<file path="config.mk">
export PLATFORM = asap7
export DESIGN_NAME = line_pixel_writer
export DESIGN_NICKNAME = d
export VERILOG_FILES = /design/src/rtl/line_pixel_writer.sv
export SDC_FILE = /design/constraint.sdc
export NUM_CORES = 1
export LEC_CHECK = 0
export BUFFER_PORTS_ARGS = -buffer_cell BUFx2_ASAP7_75t_R
export CAP_MARGIN = 15
export CORE_ASPECT_RATIO = 0.5
export CORE_MARGIN = 1
export CORE_UTILIZATION = 30
export CORNER = TC
export DETAILED_ROUTE_END_ITERATION = 16
export GPL_TIMING_DRIVEN = 0
export PLACE_DENSITY_LB_ADDON = 0.05
export SYNTH_ARGS = -nofsm -noshare
export SYNTH_HDL_FRONTEND = slang
export SYNTH_SLANG_ARGS = --single-unit
export TNS_END_PERCENT = 5
</file>
<file path="constraint.sdc">
# times in ps, capacitances in fF
create_clock -name clk -period 664 [get_ports clk]
set_input_delay 132.8 -clock clk [delete_from_list [all_inputs] [get_ports clk]]
set_output_delay 132.8 -clock clk [all_outputs]
set_load 1 [all_outputs]
</file>
<file path="src/rtl/line_pixel_writer.sv">
// line_pixel_writer: steps a line through an external stepper and writes every on-screen pixel over req/ack.
// Optional: define LINE_PIXEL_STATS_EN to add the pix_written/pix_clipped counters.
module line_pixel_writer #(
  parameter int FB_WIDTH   = 640,
  parameter int FB_HEIGHT  = 480,
  parameter int ADDR_W     = 20,
  parameter int COLOR_W    = 16,
  parameter int MAX_PIXELS = 65535
) (
  input  logic               clk,
  input  logic               reset,
  input  logic               start,
  input  logic [15:0]        x1,
  input  logic [15:0]        y1,
  input  logic [15:0]        x2,
  input  logic [15:0]        y2,
  input  logic [COLOR_W-1:0] color,
  input  logic [ADDR_W-1:0]  fb_base,
  output logic               calculate,
  output logic               get_pixel,
  output logic [15:0]        sx1,
  output logic [15:0]        sy1,
  output logic [15:0]        sx2,
  output logic [15:0]        sy2,
  input  logic [15:0]        px,
  input  logic [15:0]        py,
  input  logic               line_complete,
  output logic               wr_req,
  output logic [ADDR_W-1:0]  wr_addr,
  output logic [COLOR_W-1:0] wr_data,
  input  logic               wr_ack,
  output logic               busy,
  output logic               done,
`ifdef LINE_PIXEL_STATS_EN
  output logic               timeout,
  output logic [15:0]        pix_written,
  output logic [15:0]        pix_clipped
`else
  output logic               timeout
`endif
);

  typedef enum logic [2:0] {
    S_IDLE, S_CALC, S_LOAD, S_FETCH, S_WRITE, S_STEP, S_SETTLE, S_DONE
  } state_t;

  state_t state, next_state;

  localparam logic [31:0] FB_W32  = 32'(FB_WIDTH);
  localparam logic [31:0] FB_H32  = 32'(FB_HEIGHT);
  localparam logic [15:0] CNT_MAX = 16'(MAX_PIXELS);

  logic [ADDR_W-1:0] base_q;
  logic [15:0]       pix_cnt;
  logic [31:0]       row_offset;
  logic [ADDR_W-1:0] addr_sum;
  logic              clipped;
  logic              cnt_at_max;
  logic              accept;

  // Address arithmetic is done at 32 bits and simply wraps into the ADDR_W window.
  assign row_offset = {16'd0, py} * FB_W32;
  assign addr_sum   = ADDR_W'(row_offset + {16'd0, px} + 32'(base_q));
  assign clipped    = ({16'd0, px} >= FB_W32) || ({16'd0, py} >= FB_H32);
  assign cnt_at_max = (pix_cnt == CNT_MAX);
  assign accept     = (state == S_IDLE) && start;

  assign calculate = (state == S_CALC);
  assign get_pixel = (state == S_STEP);
  assign wr_req    = (state == S_WRITE);
  assign done      = (state == S_DONE);
  assign busy      = (state != S_IDLE);

  always_ff @(posedge clk) begin
    if (reset) state <= S_IDLE;
    else       state <= next_state;
  end

  always_comb begin
    next_state = state;
    case (state)
      S_IDLE:   if (start) next_state = S_CALC;
      S_CALC:   next_state = S_LOAD;
      S_LOAD:   next_state = S_FETCH;
      S_FETCH:  next_state = clipped ? S_STEP : S_WRITE;
      S_WRITE:  if (wr_ack) next_state = S_STEP;
      S_STEP:   next_state = S_SETTLE;
      // line_complete wins over the watchdog so a line ending exactly at the limit is not a timeout.
      S_SETTLE: begin
        if (line_complete)   next_state = S_DONE;
        else if (cnt_at_max) next_state = S_DONE;
        else                 next_state = S_FETCH;
      end
      S_DONE:   next_state = S_IDLE;
      default:  next_state = S_IDLE;
    endcase
  end

  always_ff @(posedge clk) begin
    if (reset) begin
      sx1     <= '0;
      sy1     <= '0;
      sx2     <= '0;
      sy2     <= '0;
      wr_data <= '0;
      wr_addr <= '0;
      base_q  <= '0;
      pix_cnt <= '0;
      timeout <= 1'b0;
    end else begin
      if (accept) begin
        sx1     <= x1;
        sy1     <= y1;
        sx2     <= x2;
        sy2     <= y2;
        wr_data <= color;
        base_q  <= fb_base;
        pix_cnt <= '0;
        timeout <= 1'b0;
      end
      if (state == S_FETCH) wr_addr <= addr_sum;
      if (state == S_STEP && pix_cnt != 16'hFFFF) pix_cnt <= pix_cnt + 16'd1;
      if (state == S_SETTLE && !line_complete && cnt_at_max) timeout <= 1'b1;
    end
  end

`ifdef LINE_PIXEL_STATS_EN
  always_ff @(posedge clk) begin
    if (reset) begin
      pix_written <= '0;
      pix_clipped <= '0;
    end else if (accept) begin
      pix_written <= '0;
      pix_clipped <= '0;
    end else begin
      if (state == S_WRITE && wr_ack && pix_written != 16'hFFFF)
        pix_written <= pix_written + 16'd1;
      if (state == S_FETCH && clipped && pix_clipped != 16'hFFFF)
        pix_clipped <= pix_clipped + 16'd1;
    end
  end
`endif

endmodule

</file>
### After elaboration in Yosys (flattened, before gate mapping)

Index checks and enable logic that the tools add are counted.

| word-level totals | value |
|---|---|
| logic and storage cells | 48 |
| input port bits | 137 |
| output and inout bits | 106 |
| flip-flop bits (word level) | 140 |

| operators by class | value |
|---|---|
| $mul | 1 |
| $add $sub $neg | 3 |
| eq/ne operators | 11 |
| reductions and logical operators | 11 |
| magnitude comparators | 2 |
| muxes and demuxes | 10 |

Operators by type and width:

| kind | number |
|---|---|
| 16-bit two-way mux | 2 |
| 3-bit case mux with 8 select lines | 1 |
| 20-bit by 16-bit adder with 20-bit output | 1 |
| 20-bit adder | 1 |
| 16-bit by 1-bit adder with 16-bit output, second input constant | 1 |
| 16-bit == test, second input constant | 1 |
| 16-bit by 10-bit greater-or-equal comparator with 1-bit output, second input constant | 1 |
| 16-bit by 9-bit greater-or-equal comparator with 1-bit output, second input constant | 1 |
| 16-bit by 3-bit multiplier with 13-bit output, second input constant | 1 |
| 16-bit inequality test, second input constant | 1 |
| 3-bit == test, second input constant | 4 |
| 3-bit two-way mux | 4 |
| 3-bit by 2-bit == test with 1-bit output, second input constant | 2 |
| 1-bit logical AND | 4 |
| 2-bit nonzero test | 2 |
| 3-bit by 1-bit == test with 1-bit output, second input constant | 1 |
| 3-bit zero test | 1 |
| 1-bit two-way mux | 3 |
| 3-bit nonzero test | 1 |
| 2-bit by 1-bit inequality test with 1-bit output, second input constant | 1 |
| 2-bit inequality test, second input constant | 1 |
| 2-bit AND reduction | 1 |
| 1-bit zero test | 1 |
| 1-bit logical OR | 1 |

### Logic depth before layout (Yosys ltp)

Gate-level depths: netlist (run 1).

| logic depth | value |
|---|---|
| depth in word-level cells | 4 |
| gate-level depth with buffers | 16 |
| mapped depth without buffers | 15 |

### Worst setup path before layout (run 1)

OpenSTA, ideal clock, no wires.

| path | value |
|---|---|
| path kind | input to register |
| from | input port py[4] |
| to | register wr_addr[19] |
| buffers on the path | 1 |
| setup time | 6.8 ps |
| stages | 14 |
| setup slack | 9.2 ps |
| data arrival time | 648.0 ps |
| data required time | 657.2 ps |
| path through | BUFx2 AND2x2 FAx1 INVx1 XNOR2x2 FAx1 XNOR2x2 OR3x1 AO21x1 AO221x1 AND3x1 OA222x2 OR4x1 OA211x2 |

| between the ends | value |
|---|---|
| word-level cells in the longest chain between the ends | 3 |

Ends and longest elaborated chain:

| what | RTL line | source |
|---|---|---|
| start: declaration | 26 | `input logic [15:0] py,` |
| 16-bit by 3-bit multiplier with 13-bit output | 62 | `assign row_offset = {16'd0, py} * FB_W32;` |
| 20-bit by 16-bit adder with 20-bit output | 63 | `assign addr_sum = ADDR_W'(row_offset + {16'd0, px} + 32'(base_q));` |
| 20-bit adder | 63 |  |
| end signal: assignment | 121 | `if (state == S_FETCH) wr_addr <= addr_sum;` |
| end: declaration | 29 | `output logic [ADDR_W-1:0] wr_addr,` |

No other way between the ends.
A chain may end at the register's enable or synchronous reset.

### Worst setup path after layout (run 1)

Ends and elaborated chain as after synthesis.

==> flow_summary_export.csv, run 1 <==
group,metric,value,unit
power_and_ir_drop,powerDensity,6960,mW/mm²
clock_tree,cts.sinks,140,
placed_design,hpwlAfterDp,2430,µm
timing,max_freq,1.58,GHz
yosys,syn_inst,975,
final_layout,final_common_cell,"BUFx2",
yosys,synth_cell_types,42,
yosys,async_reset_ff_frac,0,
clock_tree,cts_tree,"done",
setup_path,worst_setup_path_start_kind,"input pin",
detailed_routing,routed_wl,3080,µm
setup_path,worstRegToRegCells,11,
final_layout,utilization,0.378,
clock_tree,numCtsBuffers,17,
floorplan,pin_count,243,
timing,fin_skew,6.82,ps
final_layout,drive_gt1_frac,0.572,
setup_path,required,729,ps
detailed_routing,via_per_inst,6.81,
clock_tree,root_buffer,"BUFx8",
floorplan,die_w,30.4,µm
yosys,synth_ff_type,"DFFHQNx1",
placed_design,numPortBuffers,237,
clock_tree,cts_buffer_depth,2,
setup_path,critPathMaxFanout,10,
floorplan,row_count,52,
grt,overflow,0,
detailed_routing,drt-initial-drc-count,182,
yosys,synth_comb_area_leader,"simple AND/OR/NAND/NOR gates",
final_layout,area.growth.synth_to_final,24.3,%
timing,min_period_over_period,0.953,
grt,grt_pass1_wl,4640,µm
hold_path,min_path_cells,1,
grt,grt_pass1_vias,8820,
final_layout,nets,1381,
yosys,ys_seq_area_frac,0.337,
clock_tree,htree_levels,4,
yosys,yosys.area_share.adder,0.0382,
yosys,synth-compound-area-share,0.213,
yosys,synth_simple_gate_area_frac,0.226,
timing,finalMaxSlewViolations,0,
clock_tree,cts_setup_buffers,0,
floorplan,start_util,0.304,
timing,tns,0,ps
grt,track_usage,0.0755,
final_layout,layout_common_cells,"BUFx2, INVx1, DFFHQNx1",
detailed_routing,via_count,9366,
detailed_routing,wl_per_cell,2.24,µm
power_and_ir_drop,power,0.00105,W
detailed_routing,drc,0,
setup_path,arrival,698,ps
outcome,status,"complete, no violations",
yosys,synth_nets,1125,
setup_path,endpoint_kind,"flop",
timing,hold_violations,0,
final_layout,multiInputGateArea,68.4,µm²
clock_tree,clkTransAtPathRegs,13,ps
grt,grt_max_degree,17,
timing,timing.hold.ws,58.4,ps
power_and_ir_drop,power_leakage,137,nW
floorplan,core_region_area,398,µm²
power_and_ir_drop,ir_drop,2740,µV
job,maxCapViolations,0,
hold_path,hold_path_class,"reg -> reg",
timing,tightest_slew,140,ps
timing,layout_min_cycle_time,633,ps
placed_design,gp_congestion,0.549,
yosys,ys_ff_latch,140,
yosys,netlist_area,121,µm²
timing,rsz0062_at_grt,"no",
setup_path,worstSetupPathType,"in -> reg",
clock_tree,ctsHoldBuffers,0,
yosys,yosys.area_share.xor_xnor,0.0876,
detailed_routing,first_pass_iters,3,
final_layout,fillers,2083,
placed_design,pre_cts_ws,-42.4,ps
floorplan,die_y,16.2,µm
final_layout,insertedDiodeCount,0,
final_layout,seq_area,40.8,µm²
clock_tree,clock_latency,80,ps
timing,worst_slack,31.2,ps
detailed_routing,detail-route-antenna-nets,0,
clock_tree,cts.repair.resized,0,
yosys,synth.avg_cell_area,0.124,µm²
timing,slew_headroom,0.563,
timing,setup_viol,0,
yosys,synth-warning-count,1,
floorplan,die_area,493,µm²
[registers in the layout (all words and copies together), names as in the netlist]
name     flops
base_q      20
pix_cnt     16
state        3
sx1         16
sx2         16
sy1         16
sy2         16
timeout      1
wr_addr     20
wr_data     16
[cells in the mapped netlist (3+ instances only)]
cell | number | area [µm²]
OR5x1 | 7 | 0.816
DFFHQNx1 | 140 | 40.8
BUFx6f | 5 | 0.729
OR4x1 | 9 | 0.919
INVx1 | 164 | 7.17
AO21x1 | 20 | 1.75
AND2x2 | 34 | 2.97
MAJx2 | 15 | 1.97
AND5x1 | 3 | 0.350
OR2x2 | 102 | 8.92
OAI21x1 | 8 | 0.933
NOR2x1 | 27 | 2.36
AOI211x1 | 3 | 0.525
OA211x2 | 125 | 14.6
AO221x1 | 8 | 1.17
AOI21x1 | 14 | 1.63
XOR2x2 | 21 | 3.37
AND3x1 | 18 | 1.57
NAND3x1 | 3 | 0.481
AO211x2 | 3 | 0.700
AND4x1 | 5 | 0.510
OR4x2 | 3 | 0.350
OR3x1 | 32 | 2.80
NAND2x1 | 48 | 4.20
FAx1 | 13 | 2.65
OA21x2 | 26 | 2.65
BUFx2 | 53 | 3.86
AO32x1 | 3 | 0.350
OA31x2 | 3 | 0.656
XNOR2x2 | 44 | 7.06
[layer usage]
layer | track usage | wire, µm
M2 | 0.169 | 1290
M3 | 0.145 | 1410
M4 | 0.0217 | 164
M5 | 0.0347 | 224
M6 | 0 | 0
M7 | 0 | 0
[kinds of logic (layout without fill, tap and decap cells)]
| kind of cell | count (synthesis) | in the layout |
|---|---|---|
| buf+inv | 223 | 492 |
| compound gates | 219 | 219 |
| flops | 140 | 140 |
| simple gates | 299 | 299 |
| fa+ha+maj | 28 | 28 |
| xor+xnor | 66 | 66 |
[critical path: stages]
cell and delay, ps:
BUFx2 29, AND2x2 33, FAx1 54, INVx1 30, XNOR2x2 44, FAx1 111, XNOR2x2 51, OR3x1 30
AO21x1 25, AO221x1 31, AND3x1 22, OA222x2 35, OR4x1 33, OA211x2 35
[cell type report]
type | count | area share
plain buffers | 58 | 0.0305
inverters | 165 | 0.0481
well taps | 131 | 0.0254
clock buffers | 22 | 0.0427
repair buffers | 237 | 0.115
clock inverters | 10 | 0.0128
flip-flops and latches | 140 | 0.271
multi-input cells | 612 | 0.454
[per-stage QoR]
stage | std cells | cell area [µm²]
CTS | 1375 | 150
floorplan | 975 | 121
detailed placement | 1343 | 142
global route | 1375 | 150
global placement | 1343 | 142
finish | 1375 | 150
[power by group]
| part | total (W) | switching (W) | internal (W) |
|---|---|---|---|
| clock | 0.000347 | 0.000132 | 0.000215 |
| combinational | 0.000381 | 0.000176 | 0.000204 |
| sequential | 0.000319 | 0.0000132 | 0.000306 |
[path summary, 6_finish.rpt]
path                       startpoint                        to  slack [ps]
min          wr_addr[14]$_SDFFE_PP0P_  wr_addr[14]$_SDFFE_PP0P_          58
max reg2reg   pix_cnt[1]$_SDFFE_PP0P_  pix_cnt[14]$_SDFFE_PP0P_         161
min reg2reg  wr_addr[14]$_SDFFE_PP0P_  wr_addr[14]$_SDFFE_PP0P_          58
max                             py[4]  wr_addr[19]$_SDFFE_PP0P_          31
No activity file was read; power rests on OpenSTA's default activity.
==> run 2, diff against run 1 <==
CELL_PAD_IN_SITES_DETAIL_PLACEMENT = 0   (was default)
CELL_PAD_IN_SITES_GLOBAL_PLACEMENT = 1   (was default)
==> flow_summary_export.csv, run 2 (synthesis gave the netlist of run 1 again) <==
group,metric,value,unit
clock_tree,clkTransAtPathRegs,13,ps
setup_path,slowest_stage,"FAx1",
grt,overflow,0,
final_layout,multiInputGateArea,68.4,µm²
timing,fin_skew,7.28,ps
timing,tightest_slew,148,ps
power_and_ir_drop,p_int,0.000718,W
detailed_routing,routed_wl,3120,µm
power_and_ir_drop,swShare,0.314,
final_layout,fin_cells,1375,
clock_tree,root_buffer,"BUFx8",
clock_tree,cts.sinks,140,
setup_path,required,729,ps
detailed_routing,first_pass_iters,4,
final_layout,fillers,2076,
floorplan,die_y,16.2,µm
final_layout,insertedDiodeCount,0,
placed_design,placed_area,142,µm²
final_layout,area.growth.synth_to_final,24.1,%
setup_path,endpoint_kind,"flop",
setup_path,worstRegToRegCells,11,
final_layout,design_area,150,µm²
placed_design,hpwlAfterDp,2490,µm
power_and_ir_drop,p_switching,0.000328,W
outcome,status,"complete, no violations",
power_and_ir_drop,clkPwrFrac,0.330,
setup_path,worst_setup_path_start_kind,"input pin",
clock_tree,cts_buffer_depth,2,
detailed_routing,wl_per_cell,2.27,µm
hold_path,min_path_cells,1,
hold_path,hold_path_class,"reg -> reg",
placed_design,gp_congestion,0.535,
timing,hold_violations,0,
setup_path,crit_chain,"BUFx2 > AND2x2 > FAx1 > INVx1 > XNOR2x2 > FAx1 > XNOR2x2 > OR3x1 > AO21x1 > AO221x1 > AND3x1 > OA222x2 > OR4x1 > OA211x2",
clock_tree,cts_tree,"done",
placed_design,numPortBuffers,237,
setup_path,max_stage_delay,114,ps
floorplan,core_region_area,398,µm²
power_and_ir_drop,power_frac_comb,0.365,
grt,grt_pass1_wl,4730,µm
detailed_routing,detail-route-antenna-nets,0,
setup_path,worstSetupPathType,"in -> reg",
final_layout,seq_area,40.8,µm²
grt,grt_max_degree,17,
timing,layout_min_cycle_time,632,ps
placed_design,placed_cells_incl_taps,1343,
final_layout,nets,1381,
final_layout,final_common_cell,"BUFx2",
detailed_routing,via_per_inst,6.81,
final_layout,drive_gt1_frac,0.572,
clock_tree,htree_levels,4,
power_and_ir_drop,powerDensity,6960,mW/mm²
floorplan,pin_count,243,
power_and_ir_drop,power_leakage,137,nW
clock_tree,clock_latency,80,ps
power_and_ir_drop,p_seq_frac,0.305,
detailed_routing,drt-initial-drc-count,199,
floorplan,die_area,493,µm²
floorplan,row_count,52,
timing,finalMaxSlewViolations,0,
floorplan,die_w,30.4,µm
clock_tree,cts.repair.resized,0,
timing,min_period_over_period,0.952,
detailed_routing,via_count,9367,
setup_path,critPathMaxFanout,10,
floorplan,start_util,0.304,
timing,max_freq,1.58,GHz
grt,track_usage,0.0765,
detailed_routing,drc,0,
final_layout,layout_common_cells,"BUFx2, INVx1, DFFHQNx1",
grt,grt_pass1_vias,8926,
timing,setup_viol,0,
timing,tns,0,ps
clock_tree,cts_setup_buffers,0,
timing,rsz0062_at_grt,"no",
timing,slew_headroom,0.539,
clock_tree,numCtsBuffers,17,
final_layout,largestRegisters,"base_q (20), wr_addr (20)",
power_and_ir_drop,ir_drop,2790,µV
setup_path,arrival,697,ps
clock_tree,ctsHoldBuffers,0,
job,maxCapViolations,0,
## run 2: metal layers
metal	GRT usage	wire [µm]	share of wire
M2	0.175	1320	0.42
M3	0.145	1410	0.45
M4	0.0228	175	0.056
M5	0.0321	214	0.069
M6	0	0	0
M7	0	0	0
## run 2: per-stage QoR
step	hold slack, ps	worst slack (ps)	total power (W)	util
5_1_grt	62.6	1.50	0.00108	0.377
3_5_place_dp	59.6	-43.7	0.000712	0.357
3_3_place_gp	59.0	-45.3	0.000712	0.357
2_1_floorplan	56.4	9.21	0.000628	-
4_1_cts	59.7	29.9	0.00106	0.377
6_report	59.4	31.7	0.00105	0.377
## run 2: worst paths after layout
kind                            startpoint                        to  slack (ps)
setup / recovery                     py[4]  wr_addr[19]$_SDFFE_PP0P_          32
hold / removal    wr_addr[14]$_SDFFE_PP0P_  wr_addr[14]$_SDFFE_PP0P_          59
setup reg to reg   pix_cnt[1]$_SDFFE_PP0P_  pix_cnt[14]$_SDFFE_PP0P_         163
hold reg to reg   wr_addr[14]$_SDFFE_PP0P_  wr_addr[14]$_SDFFE_PP0P_          59
## run 2: critical path, delay by kind of cell
| kind | cells | cell delay, ps |
|---|---|---|
| AO/OA/AOI/OAI | 4 | 126 |
| XOR/XNOR | 2 | 95 |
| adder cells (fa/ha/maj) | 2 | 166 |
| buffers and inverters | 2 | 57 |
| AND/OR/NAND/NOR | 4 | 116 |
## run 2: cell type report
type                    instances  area share
repair buffers                237       0.115
multi-input cells             612       0.455
plain buffers                  58      0.0306
clock buffers                  20      0.0404
flip-flops and latches        140       0.272
inverters                     165      0.0481
well taps                     131      0.0254
clock inverters                12      0.0137
## run 2: power by group through the flow
| stage | Clock [W] | Combinational [W] | Sequential [W] |
|---|---|---|---|
| 2_1_floorplan | 0 | 0.000303 | 0.000325 |
| 3_3_place_gp | 0 | 0.000385 | 0.000327 |
| 3_5_place_dp | 0 | 0.000386 | 0.000327 |
| 4_1_cts | 0.000350 | 0.000387 | 0.000319 |
| 5_1_grt | 0.000360 | 0.000404 | 0.000320 |
| 6_report | 0.000345 | 0.000381 | 0.000319 |
==> run 3, diff against run 2 <==
PLACE_DENSITY = 0.67   (was default)
PLACE_DENSITY_LB_ADDON = default   (was 0.05)
==> flow_summary_export.csv, run 3 (synthesis gave the netlist of run 1 again) <==
group,metric,value,unit
outcome,status,"complete, no violations",
timing,rsz0062_at_grt,"no",
placed_design,numPortBuffers,237,
placed_design,gp_congestion,0.567,
final_layout,insertedDiodeCount,0,
floorplan,pin_count,243,
power_and_ir_drop,p_switching,0.000315,W
setup_path,critPathMaxFanout,10,
floorplan,start_util,0.304,
final_layout,nets,1381,
final_layout,drive_gt1_frac,0.572,
grt,track_usage,0.0759,
setup_path,worstSetupPathType,"in -> reg",
floorplan,die_area,493,µm²
floorplan,die_w,30.4,µm
timing,tns,0,ps
timing,layout_min_cycle_time,627,ps
clock_tree,cts_setup_buffers,0,
clock_tree,cts_tree,"done",
grt,overflow,0,
grt,grt_pass1_vias,9065,
setup_path,arrival,694,ps
floorplan,core_region_area,398,µm²
clock_tree,cts.repair.resized,0,
detailed_routing,drc,0,
detailed_routing,wl_per_cell,2.27,µm
clock_tree,htree_levels,4,
setup_path,endpoint_kind,"flop",
timing,tightest_slew,143,ps
final_layout,final_common_cell,"BUFx2",
detailed_routing,first_pass_iters,4,
power_and_ir_drop,p_seq_frac,0.304,
clock_tree,cts.sinks,140,
clock_tree,root_buffer,"BUFx8",
timing,finalMaxSlewViolations,0,
hold_path,hold_path_class,"reg -> reg",
floorplan,die_y,16.2,µm
final_layout,area.growth.synth_to_final,23.8,%
grt,grt_max_degree,17,
clock_tree,cts_buffer_depth,2,
clock_tree,ctsHoldBuffers,0,
setup_path,crit_start,"py[4]",
job,maxCapViolations,0,
clock_tree,clock_latency,81,ps
timing,setup_viol,0,
power_and_ir_drop,clkPwrFrac,0.335,
power_and_ir_drop,power_frac_comb,0.362,
power_and_ir_drop,swShare,0.299,
floorplan,row_count,52,
detailed_routing,via_per_inst,6.86,
power_and_ir_drop,powerDensity,7030,mW/mm²
detailed_routing,via_count,9430,
grt,grt_pass1_wl,4720,µm
hold_path,min_from,"wr_addr[14]$_SDFFE_PP0P_",
power_and_ir_drop,power,0.00105,W
timing,timing.hold.ws,59.6,ps
power_and_ir_drop,ir_drop,2460,µV
placed_design,hpwlAfterDp,2530,µm
setup_path,reg2reg_from,"pix_cnt[1]$_SDFFE_PP0P_",
timing,fin_skew,7.36,ps
timing,max_freq,1.59,GHz
final_layout,layout_common_cells,"BUFx2, INVx1, DFFHQNx1",
detailed_routing,detail-route-antenna-nets,0,
clock_tree,clkTransAtPathRegs,13,ps
detailed_routing,routed_wl,3120,µm
power_and_ir_drop,p_int,0.000738,W
timing,min_period_over_period,0.945,
power_and_ir_drop,power_leakage,137,nW
final_layout,largestRegisters,"base_q (20), wr_addr (20)",
detailed_routing,drt-initial-drc-count,212,
clock_tree,numCtsBuffers,17,
timing,slew_headroom,0.555,
setup_path,worst_setup_path_start_kind,"input pin",
setup_path,required,731,ps
timing,hold_violations,0,
==> run 3: cell types whose count changed in the layout (fill, tap and decap cells not counted), sizes merged <==
cell	change
BUF	+3
CKINVDC	-3
==> run 3: path summary, 6_finish.rpt <==
path / end / slack (ps) / cells after the start
hold / removal: wr_addr[14]$_SDFFE_PP0P_ / 60 / 1
hold reg to reg: wr_addr[14]$_SDFFE_PP0P_ / 60 / 1
setup reg to reg: pix_cnt[14]$_SDFFE_PP0P_ / 164 / 11
setup / recovery: wr_addr[19]$_SDFFE_PP0P_ / 37 / 14
==> run 3: cell type report <==
class / instances / area (µm²)
inverter: 165 / 7.23
buffer: 58 / 4.59
sequential: 140 / 40.8
fill: 2017 / 248
clock buffer: 23 / 6.87
clock inverter: 9 / 0.831
tap: 131 / 3.82
multi-input combinational: 612 / 68.4
timing repair buffer: 237 / 17.3
==> run 3: layer usage <==
metal	wire (µm)	global-route usage	vias to the layer above
M1	-	-	3718
M2	1160	0.152	4977
M3	1490	0.155	473
M4	171	0.0235	262
M5	290	0.0409	0
M6	0	0	0
M7	0	0	-
==> run 3: power groups by stage <==
stage / clock network [W] / registers (W) / logic (W)
CTS: 0.000355 / 0.000320 / 0.000384
detailed placement: 0 / 0.000327 / 0.000383
global placement: 0 / 0.000327 / 0.000380
global route: 0.000365 / 0.000321 / 0.000401
finish: 0.000352 / 0.000320 / 0.000381
floorplan: 0 / 0.000325 / 0.000303
==> run 3: through the flow <==
| step | utilization | instance area [µm²] | std cells | worst slack [ps] |
|---|---|---|---|---|
| global route | 0.376 | 150 | 1375 | 16.2 |
| detailed placement | 0.357 | 142 | 1343 | -38.8 |
| global placement | 0.357 | 142 | 1343 | -34.6 |
| floorplan | - | 121 | 975 | 9.21 |
| CTS | 0.376 | 150 | 1375 | 35.8 |
| finish | 0.376 | 150 | 1375 | 36.8 |
==> run 3: worst max-delay path, stage by stage <==
cell     delay (ps)
BUFx2            29
AND2x2           33
FAx1             50
INVx1            29
XNOR2x2          43
FAx1            113
XNOR2x2          52
OR3x1            29
AO21x1           25
AO221x1          31
AND3x1           21
OA222x2          35
OR4x1            33
OA211x2          35
